### config.mk
export PLATFORM = ihp-sg13g2
export DESIGN_NAME = ym3438_clk_phase_gen
export DESIGN_NICKNAME = d
export VERILOG_FILES = /design/src/rtl/ym3438_clk_phase_gen.sv
export SDC_FILE = /design/constraint.sdc
export NUM_CORES = 1
export LEC_CHECK = 0
export BUFFER_PORTS_ARGS = -buffer_cell sg13g2_buf_2
export CAP_MARGIN = 20
export CORE_AREA = 25 25 88 91
export CTS_BUF_LIST = sg13g2_buf_8
export CTS_CLUSTER_SIZE = 8
export DETAILED_ROUTE_END_ITERATION = 16
export DIE_AREA = 0 0 113 116
export PLACE_DENSITY = 0.44
export SLEW_MARGIN = 20
export SYNTH_ARGS = -nofsm -noshare
export SYNTH_HDL_FRONTEND = slang
export SYNTH_SLANG_ARGS = --single-unit
### constraint.sdc
create_clock -name MCLK -period 1.2 [get_ports MCLK]
set_input_delay 0.18 -clock MCLK [delete_from_list [all_inputs] [get_ports MCLK]]
set_output_delay 0.18 -clock MCLK [all_outputs]
set_load 0.01 [all_outputs]
### src/rtl/ym3438_clk_phase_gen.sv
// ym3438_clk_phase_gen
//
// Two-phase enable generator for the OPN2 core. It divides MCLK into
// internal cycles of DIV MCLK periods. In each internal cycle it emits one
// c1 pulse and one c2 pulse, each one MCLK wide. It also keeps the slot
// cycle counter and the frame sync flag, and it stretches the core reset so
// that it always lasts to the end of a full frame.
//
// Parameters:
//   DIV            MCLK cycles per internal cycle (>= 2)
//   PHASE2_OFFSET  MCLK offset of c2 after c1 (1..DIV-1)
//   SLOTS          internal cycles per frame (2..32)
//
// Ports:
//   MCLK     in   master clock, all state updates on posedge
//   rst      in   synchronous active-high reset
//   clk_en   in   divider run enable; the divider freezes while low
//   c1       out  phase-1 enable, one MCLK wide, registered
//   c2       out  phase-2 enable, one MCLK wide, registered
//   phi_m    out  divided square wave (high for the first DIV/2 counts)
//   cycle    out  slot cycle, 0..SLOTS-1
//   sync     out  high while cycle == SLOTS-1
//   sys_rst  out  core reset, held until the first frame wrap after rst
//
// Build option:
//   YM3438_PHI_M_OUT_EN  when defined, phi_m is driven from a register.
//                        Otherwise phi_m is tied to 0 and has no register.

module ym3438_clk_phase_gen #(
    parameter int DIV           = 6,
    parameter int PHASE2_OFFSET = 3,
    parameter int SLOTS         = 24
) (
    input  logic       MCLK,
    input  logic       rst,
    input  logic       clk_en,
    output logic       c1,
    output logic       c2,
    output logic       phi_m,
    output logic [4:0] cycle,
    output logic       sync,
    output logic       sys_rst
);

    localparam int DIV_W = (DIV > 1) ? $clog2(DIV) : 1;

    localparam logic [DIV_W-1:0] DIV_LAST  = DIV_W'(DIV - 1);
    localparam logic [DIV_W-1:0] C2_POS    = DIV_W'(PHASE2_OFFSET);
    localparam logic [4:0]       SLOT_LAST = 5'(SLOTS - 1);

    logic [DIV_W-1:0] div_cnt;
    logic [DIV_W-1:0] inc;

    always_comb begin
        inc = (div_cnt == DIV_LAST) ? '0 : div_cnt + 1'b1;
    end

    // Reset loads the divider with DIV-1. As a result, the first enabled
    // edge after release wraps the divider to 0 and fires c1.
    always_ff @(posedge MCLK) begin
        if (rst) begin
            div_cnt <= DIV_LAST;
            c1      <= 1'b0;
            c2      <= 1'b0;
        end else if (clk_en) begin
            div_cnt <= inc;
            c1      <= (inc == '0);
            c2      <= (inc == C2_POS);
        end else begin
            c1      <= 1'b0;
            c2      <= 1'b0;
        end
    end

    // The counter advances on the registered c2. It therefore moves one
    // edge after c2 is seen high. sys_rst drops on the same edge where the
    // counter wraps.
    always_ff @(posedge MCLK) begin
        if (rst) begin
            cycle   <= '0;
            sys_rst <= 1'b1;
        end else if (c2) begin
            if (cycle == SLOT_LAST) begin
                cycle   <= '0;
                sys_rst <= 1'b0;
            end else begin
                cycle   <= cycle + 1'b1;
            end
        end
    end

    always_comb begin
        sync = (cycle == SLOT_LAST);
    end

`ifdef YM3438_PHI_M_OUT_EN
    localparam logic [DIV_W-1:0] DIV_HALF = DIV_W'(DIV / 2);

    logic phi_q;

    always_ff @(posedge MCLK) begin
        if (rst) begin
            phi_q <= 1'b0;
        end else if (clk_en) begin
            phi_q <= (inc < DIV_HALF);
        end
    end

    assign phi_m = phi_q;
`else
    assign phi_m = 1'b0;
`endif

endmodule

After elaboration in Yosys (flattened, before gate mapping) --
Index checks and enable logic that the tools add are counted.
Word-level totals: bits in registers 11, input port bits 3, word-level logic and storage cells 16
Operators by class: add/subtract/negate cells 2, equality and inequality tests 3, multiplexer cells 2, bitwise operators 1, reduce and logical (&&, ||, !) cells 3
Operators with widths (number):
- 5-bit by 1-bit adder with 5-bit output, second input constant | 1
- 5-bit == test, second input constant | 1
- 5-bit 2-to-1 mux | 1
- 3-bit by 1-bit adder with 3-bit output, second input constant | 1
- 3-bit by 2-bit == test with 1-bit output, second input constant | 1
- 3-bit == test, second input constant | 1
- 3-bit zero test | 1
- 3-bit 2-to-1 mux | 1
- 2-bit AND reduction | 1
- 2-bit OR reduction | 1
- 1-bit NOT | 1

Longest topological paths before layout --
Gate-level depths: netlist (run 1).
word-level depth 3, gate-level depth with buffers 3, gate-level depth less buffers 3

Worst setup path before layout (run 1) --
Ideal clock, no wire load.
path type register -> register, start point reg cycle[0], end point reg cycle[3], cell stages (with the launch flop) 4, arrival time 0.643 ns, setup slack 0.432 ns, cell sequence dfrbpq_1 -> nand4_1 -> or3_1 -> a21oi_2
Between the ends: longest elaborated chain between the ends 2, elaborated cells on any way between the ends 3, those cells by class add/sub (1); eq/ne (1); mux (1)
Ends and longest elaborated chain:
- start, declared | line 40 | output logic [4:0] cycle,
- start signal, assigned | line 87 | cycle <= cycle + 1'b1;
- 5-bit by 1-bit adder with 5-bit output or 5-bit == test (tied branches) | line 87, 83
- 5-bit 2-to-1 mux * | line 83 | if (cycle == SLOT_LAST) begin
Mark *: on every way between the ends. The rest lies on a longest branch, timed or not. A chain may end at the register's enable or synchronous reset.

Final worst setup path (run 1) --
start point reg cycle[0], end point out sync
Between the ends: longest elaborated chain between the ends 1
Ends and longest elaborated chain:
- 5-bit == test | line 93 | sync = (cycle == SLOT_LAST);
- end, declared | line 41 | output logic sync,
Every way passes these cells.

==> impl_metrics.ini, run 1 <==
[run_status]
status = complete, no violations

[pwr]
cellPowerDensity_nw_per_um2 = 698.1
ir_drop_uv = 7119
total_power_mw = 0.8055
leakage_nw = 179.9

[synthesis]
synth_ff_type = dfrbpq_1
synth_area_sq_um = 912.6
postSynthCellCount = 50
syn_area_per_cell_sq_um = 18.25
ys_seq_elements = 11
yosysSeqAreaShare = 0.5905
yosys_warnings = 1
yosys-top-cells-count = 11 x dfrbpq_1, 5 x nand2_1, 5 x nor2_1, 3 x inv_1
synth_top_area_frac = 0.5905
yosysUniqueCellTypes = 23
synth.most_common_cell = dfrbpq_1
yosys.area.top_type = dfrbpq_1
synth.area.top_cells = dfrbpq_1 59%, nand2_1 4.0%, nor2_1 4.0%, xor2_1 3.2%, a21o_1 2.8%

[sta]
hold_violations = 0
setup-violations-final = 0
rsz0062_at_grt = false
final_min_period_over_clock_period = 0.7591
fmax_ghz = 1.098
period_minus_slack_ns = 0.9109
slew_headroom = 0.9282
drv_slew = 0
drv_fanout = 0
tightest_slew_ns = 0.1801
holdWs_ns = 0.2184
finalSetupTns_ns = 0
skew_ns = 0.0009203

[cells_and_area]
nFillCells = 284
area_growth_pct = 26.44
finalInstanceArea_sq_um = 1154
fin_nets = 78
fin_util = 0.2878
drive_gt1_frac = 0.2027
n_antenna_cell = 0

[setup_path]
crit_required_ns = 1.02
crit_path_start_kind = register
ff2ff_setup_slack_ns = 0.38
r2r-start = c2
r2r-end = cycle[4]
reg2reg_depth = 3
crit_type = register to output pin
cp-startpoint = cycle[0]
worst_setup_path_end_kind = output pin
critPathCapture = sync
worstPathMaxFanout = 6
cp.arrival_ns = 0.73

[die]
die_w_um = 113
die_area_sq_um = 13110
die_y_um = 116
rows = 17
tapCellCount = 0
core_area_sq_um = 4010
ios = 13
initial_core_util = 0.2276

[place]
dp_hpwl_um = 1164
dpl-instance-area_sq_um = 1078
gp_congestion = 0.5107
portBuffers = 11

[routing]
wl_um = 1486
postRouteAntennaNets = 0
drc = 0
first_iter_violations = 13
routedWlPerCell_um = 20.08
via_per_inst = 4.865
vias = 360
drt-pass1-iter-count = 2

[clocking]
root_buffer = buf_8
cts_resized = 0
clk_pin_slew_ns = 0.03
clk_latency_ns = 0.12
cts_made_buffers = 3
cts_tree = done
cts_sinks = 11
cts_hold_buf = 0
h-tree-depth = 1
clk_path_buf_depth = 2
cts_setup_buffers = 0

[global_route]
antenna_found_initial = 0
grt_max_degree = 9
grt_use_metal2 = 0.03340
grt_pass1_wl_um = 2232
grt_use_total = 0.01613
grt_util_metal4 = 0
grtUsagemetal3 = 0.03108
grt-ovfl-total = 0
gr-max-usage-layer = Metal2
grt_pass1_vias = 355

[hold_path]
hold_start = clk_en
hold_path.class = primary input to register

[flow_run]
cap_violations = 0
power breakdown:
group	total, mW	internal, mW	switching [mW]
clock network	0.280	0.187	0.0933
logic	0.0257	0.0105	0.0152
registers	0.500	0.497	0.00292
placed cells by master (no fill, tap or decap):
cell / n
a21oi_2: 1
tielo: 1
nor2_1: 5
buf_2: 11
tiehi: 11
nor2b_1: 1
nor4_1: 2
and2_1: 1
a21oi_1: 2
xor2_1: 2
a21o_1: 2
dfrbpq_1: 11
nor3_1: 1
or2_1: 1
inv_1: 4
nand4_1: 1
mux2_1: 1
nand2_1: 5
buf_1: 1
and4_1: 1
or3_1: 2
buf_8: 3
nand3_1: 1
xnor2_1: 1
nand2b_1: 2
worst min-delay path by stage:
stage	end	slack, ns	depth (start not counted)
after floorplan	c2	0.25	1
after global placement	c2	0.26	1
after detailed placement	c2	0.26	1
after CTS	c2	0.21	3
after global routing	c2	0.23	3
final	c2	0.22	3
critical path: stages (launching register included):
cell and delay, ns:
dfrbpq_1 0.23, and4_1 0.20, and2_1 0.09, buf_2 0.08
cell families after synthesis:
family	share of synthesized area
flip-flops	0.5905
multiplexers	0.01988
AND/OR/NAND/NOR	0.2286
AO/OA/AOI/OAI	0.06362
buffers and inverters	0.03380
other	0.01590
XOR/XNOR	0.04771
cell type report:
type | instances | area, sq um | share of cell area
clock inverters | 1 | 5.443 | 0.004717
clock buffers | 3 | 70.76 | 0.06132
multi-input cells | 32 | 328.4 | 0.2846
tie cells | 12 | 87.09 | 0.07547
repair buffers | 12 | 107.1 | 0.09277
flip-flops and latches | 11 | 538.9 | 0.4670
inverters | 3 | 16.33 | 0.01415
metal layers:
metal   wire, um  part of all wire
Metal4         0                 0
Metal3       765              0.51
Metal5         0                 0
Metal2       721              0.49
state kept, by name, summed over array words and instances (netlist names):
register / count
cycle: 5
div_cnt: 3
c1: 1
c2: 1
sys_rst: 1
stage by stage:
step                      cells  worst slack (ns)
after floorplan              60            0.4322
after CTS                    74            0.2782
final                        74            0.2891
after global routing         74            0.2340
after detailed placement     70            0.3925
after global placement       70            0.4012
No activity file was read; power rests on OpenSTA's default activity.
==> inputs of run 2 (changes only) <==
Settings changed: ABC_AREA from default to 1.
Clock period 1.2 ns to 0.9 ns, I/O delays scaled along.
==> run 2 against run 1 <==
Effect of this change: wire length grew 2.6%; total power is 33% higher; first-iteration DRC count decreased by 15%; via count up 4.7%; final cell count increased by 9.5%; highest routed layer unchanged; clock-buffer cell count stayed put; synthesized cell count rose by 14%; cell area fell by 1.3%; sequential cell count unchanged; critical path depth unchanged.
==> impl_metrics.ini, run 2 <==
[run_status]
status = complete, no violations

[clocking]
h-tree-depth = 1
clk_path_buf_depth = 2
clk_pin_slew_ns = 0.03
cts_hold_buf = 0
cts_resized = 0
cts_sinks = 11
clk_latency_ns = 0.12
cts_setup_buffers = 0
root_buffer = buf_8
cts_made_buffers = 3
cts_tree = done

[setup_path]
crit_type = register to output pin
crit_path_start_kind = register
worstPathMaxFanout = 4
worst_setup_path_end_kind = output pin
cp.arrival_ns = 0.65
crit_required_ns = 0.76

[synthesis]
yosysUniqueCellTypes = 15
yosysSeqAreaShare = 0.6000
synth.most_common_cell = dfrbpq_1
synth.area.top_cells = dfrbpq_1 60%, nand2_1 8.1%, nor2_1 8.1%, nor3_1 5.1%, inv_1 4.2%
syn_area_per_cell_sq_um = 15.76
synth_ff_type = dfrbpq_1
ys_seq_elements = 11
synth_top_area_frac = 0.6000
yosys.area.top_type = dfrbpq_1
synth_area_sq_um = 898.1
yosys_warnings = 1
yosys-top-cells-count = 11 x dfrbpq_1, 10 x nand2_1, 10 x nor2_1, 7 x inv_1, 5 x nor3_1
postSynthCellCount = 57

[sta]
setup-violations-final = 0
skew_ns = 0.0008772
layout_setup_ws_ns = 0.1157
rsz0062_at_grt = false
hold_violations = 0
final_min_period_over_clock_period = 0.8714
drv_slew = 0
tightest_slew_ns = 0.1194
finalSetupTns_ns = 0
slew_headroom = 0.9524
fmax_ghz = 1.275
drv_fanout = 0
period_minus_slack_ns = 0.7843

[cells_and_area]
final_cell_mix = 11 x dfrbpq_1, 11 x tiehi, 11 x buf_2, 10 x nor2_1, 10 x nand2_1
regMostFlops = cycle
n_antenna_cell = 0
fin_cells = 81
area_growth_pct = 26.87
fin_nets = 85
drive_gt1_frac = 0.2099
largest_reg_flops = 5
fin_util = 0.2842
top_regs = cycle (5), div_cnt (3)

[routing]
wl_um = 1524
drt-pass1-iter-count = 4
first_iter_violations = 11
postRouteAntennaNets = 0
vias = 377
via_per_inst = 4.654
routedWlPerCell_um = 18.81
drc = 0

[place]
dp_hpwl_um = 1238
portBuffers = 11
dp_slack_ns = 0.2261
dp.cells = 77
gp_congestion = 0.5003

[flow_run]
cap_violations = 0

[pwr]
clkPwrFrac = 0.345
p_comb_frac = 0.032
leakage_nw = 179.0
cellPowerDensity_nw_per_um2 = 942.0
power.share.switching = 0.1394
switchingPower_mw = 0.1496
p_seq_frac = 0.623
ir_drop_uv = 2577
power.internal_mw = 0.9236

[global_route]
antenna_found_initial = 0
grt_pass1_wl_um = 2318
grtUsagemetal3 = 0.03024
grt_pass1_vias = 399
grt_use_total = 0.01675
gr-max-usage-layer = Metal2
grt_max_degree = 9
grt-ovfl-total = 0
grt_util_metal4 = 0
grt_use_metal2 = 0.03727

[hold_path]
hold_path.class = primary input to register

[die]
die_area_sq_um = 13110
die_w_um = 113
initial_core_util = 0.2240
ios = 13
rows = 17
die_y_um = 116
tapCellCount = 0
core_area_sq_um = 4010
[run 2: cell families (layout without fill, tap and decap cells)]
kind of cell | count (synthesis) | in the layout | share of synthesized area
buffers and inverters | 8 | 22 | 0.05051
AND/OR/NAND/NOR | 32 | 32 | 0.2929
other | 2 | 12 | 0.01616
AO/OA/AOI/OAI | 4 | 4 | 0.04040
flip-flops | 11 | 11 | 0.6000
[run 2: final timing paths]
| check | from | end | slack (ns) | cells after the start |
|---|---|---|---|---|
| max | cycle[1] | sync | 0.12 | 3 |
| min | clk_en | c2 | 0.18 | 3 |
| max reg2reg | cycle[1] | cycle[4] | 0.22 | 4 |
| min reg2reg | div_cnt[0] | c2 | 0.27 | 1 |
[run 2: cell type report]
type                            count  area [sq um]
Sequential cell                    11         538.9
Tie cell                           12         87.09
Clock buffer                        3         70.76
Timing Repair Buffer               11         99.79
Multi-Input combinational cell     36         299.4
Fill cell                         296          2870
Clock inverter                      1         5.443
Inverter                            7         38.10
[run 2: power groups by stage]
stage | logic [mW] | registers [mW] | clock network [mW]
final | 0.0339 | 0.669 | 0.370
after global routing | 0.0396 | 0.670 | 0.405
after CTS | 0.0341 | 0.669 | 0.382
after detailed placement | 0.0339 | 0.674 | 0
after global placement | 0.0336 | 0.674 | 0
after floorplan | 0.0219 | 0.674 | 0
[run 2: worst max-delay path, stage by stage, from the launching register on]
cell	delay, ns
dfrbpq_1	0.22
nand2_2	0.07
nor4_1	0.11
buf_2	0.12
[run 2: stage by stage]
stage          hold slack, ns  power [mW]  instance area [sq um]
6_report               0.1806       1.073                   1139
5_1_grt                0.2031       1.114                   1139
4_1_cts                0.1762       1.085                   1139
3_5_place_dp           0.2613      0.7084                   1063
3_3_place_gp           0.2662      0.7079                   1063
2_1_floorplan          0.1931      0.6960                  970.7
[run 2: per-layer routing]
layer   routed length (um)  vias to the layer above
Metal5                   0                        -
Metal4                   0                        0
Metal3                 736                        0
Metal2                 787                      154
Metal1                   -                      223
==> inputs of run 3 (changes only) <==
Settings changed: SLEW_MARGIN 20 to 25.
Clock period 0.9 ns to 0.8 ns, I/O delays scaled along.
==> run 3 against run 2 <==
Effect of this change: worst setup slack worse by 0.061 ns; hold slack worse by 0.012 ns; first-iteration DRC count rose to 3.2 times the previous value; critical path type unchanged; largest cell class unchanged; critical endpoint unchanged; sequential cell count unchanged; register-to-register slack worse by 0.15 ns; total power up 13%; sequential power up 13%; critical path depth unchanged; utilization up 0.63 points.
==> impl_metrics.ini, run 3 (same netlist as run 2, synthesis figures left out) <==
[cells_and_area]
fin_nets = 86
top_regs = cycle (5), div_cnt (3)
area_growth_pct = 29.70
regMostFlops = cycle
fin_cells = 82
drive_gt1_frac = 0.2683
n_antenna_cell = 0
final_cell_mix = 11 x tiehi, 11 x buf_2, 10 x nor2_1, 10 x nand2_1, 8 x inv_1
largest_reg_flops = 5

[place]
portBuffers = 11
dp_slack_ns = 0.08923
gp_congestion = 0.5021
dp_hpwl_um = 1213
dp.cells = 77

[clocking]
clk_path_buf_depth = 2
clk_pin_slew_ns = 0.03
cts_sinks = 11
cts_hold_buf = 0
cts_tree = done
cts_made_buffers = 3
root_buffer = buf_8
clk_latency_ns = 0.13
h-tree-depth = 1

[sta]
drv_fanout = 0
skew_ns = 0.001278
hold_violations = 0
drv_slew = 0
final_min_period_over_clock_period = 0.9321
period_minus_slack_ns = 0.7457
fmax_ghz = 1.341
setup-violations-final = 0
slew_headroom = 0.9504
tightest_slew_ns = 0.1243
layout_setup_ws_ns = 0.05434
holdWs_ns = 0.1681

[setup_path]
worstPathMaxFanout = 4
crit_slowest_cell = dfrbpq_2
crit_required_ns = 0.68
crit_type = register to output pin
worst_setup_path_end_kind = output pin
critPathMaxStageDelay_ns = 0.20
crit_path_start_kind = register
cp.arrival_ns = 0.63
ff2ff_setup_slack_ns = 0.07
path_cells = nand2_2 > nor4_2 > buf_2

[global_route]
grt_pass1_vias = 368
grt_pass1_wl_um = 2361
grt_max_degree = 9
grt-ovfl-total = 0
antenna_found_initial = 0
grt_use_total = 0.01761

[die]
die_area_sq_um = 13110
ios = 13
die_w_um = 113
rows = 17
initial_core_util = 0.2240
die_y_um = 116
core_area_sq_um = 4010
tapCellCount = 0

[routing]
wl_metal3_um = 732
drt-pass1-iter-count = 4
routedWlPerCell_um = 18.98
drc = 0
via_per_inst = 4.683
first_iter_violations = 35
wl_metal2_um = 824
vias = 384
wl_um = 1556
postRouteAntennaNets = 0
dr_wl_metal4_um = 0

[pwr]
ir_drop_uv = 4287
power.internal_mw = 1.040
clkPwrFrac = 0.347
leakage_nw = 180.3
p_comb_frac = 0.031
switchingPower_mw = 0.1719
p_seq_frac = 0.622
power.share.switching = 0.1418
cellPowerDensity_nw_per_um2 = 1041

[hold_path]
hold_path.class = primary input to register

[run_status]
status = complete, no violations

[flow_run]
cap_violations = 0
[run 3: changes by cell type in the layout (fill, tap and decap cells not counted)]
cell / change
dfrbpq_2: +4
nor4_1: -1
dfrbpq_1: -4
nor4_2: +1
buf_1: +1
[run 3: path summary, 6_finish.rpt]
kind                    from      end  depth (start not counted)
setup reg to reg    cycle[1]  sys_rst                          6
hold reg to reg   div_cnt[0]       c2                          1
setup / recovery    cycle[1]     sync                          3
hold / removal        clk_en       c2                          3
[run 3: power groups by stage]
stage / clock [mW] / combinational, mW / sequential (mW)
floorplan: 0 / 0.0246 / 0.758
global placement: 0 / 0.0378 / 0.759
detailed placement: 0 / 0.0378 / 0.759
CTS: 0.436 / 0.0379 / 0.752
global route: 0.460 / 0.0443 / 0.754
finish: 0.421 / 0.0380 / 0.753
[run 3: metal layers]
layer / track usage / vias up / share of wire
Metal5: 0 / - / 0
Metal4: 0 / 0 / 0
Metal3: 0.03135 / 0 / 0.47
Metal2: 0.03973 / 157 / 0.53
Metal1: - / 227 / -
[run 3: cell type report]
type	count	area, sq um
clock inverters	1	5.443
clock buffers	3	70.76
multi-input cells	36	310.3
flip-flops and latches	11	546.1
tie cells	12	87.09
inverters	7	38.10
fillers	280	2845
repair buffers	12	107.1
[run 3: what timing repair did]
item / 4_1_cts / 5_1_grt
pin swaps: 0 / 1
resized for setup: 1 / 4
setup buffers: 0 / 1
endpoints found under the setup margin: 1 / 1
[run 3: through the flow]
step	util	TNS, ns	instance area [sq um]	power (mW)
after global placement	0.2652	0	1063	0.7965
after detailed placement	0.2652	0	1063	0.7964
final	0.2905	0	1165	1.212
after global routing	0.2905	-0.002531	1165	1.258
after floorplan	-	0	970.7	0.7830
after CTS	0.2869	0	1150	1.226
[run 3: critical path: cells and delay by family, from the launching register on]
| kind | cells | cell delay, ns |
|---|---|---|
| flip-flops | 1 | 0.20 |
| AND/OR/NAND/NOR | 2 | 0.19 |
| buffers and inverters | 1 | 0.11 |
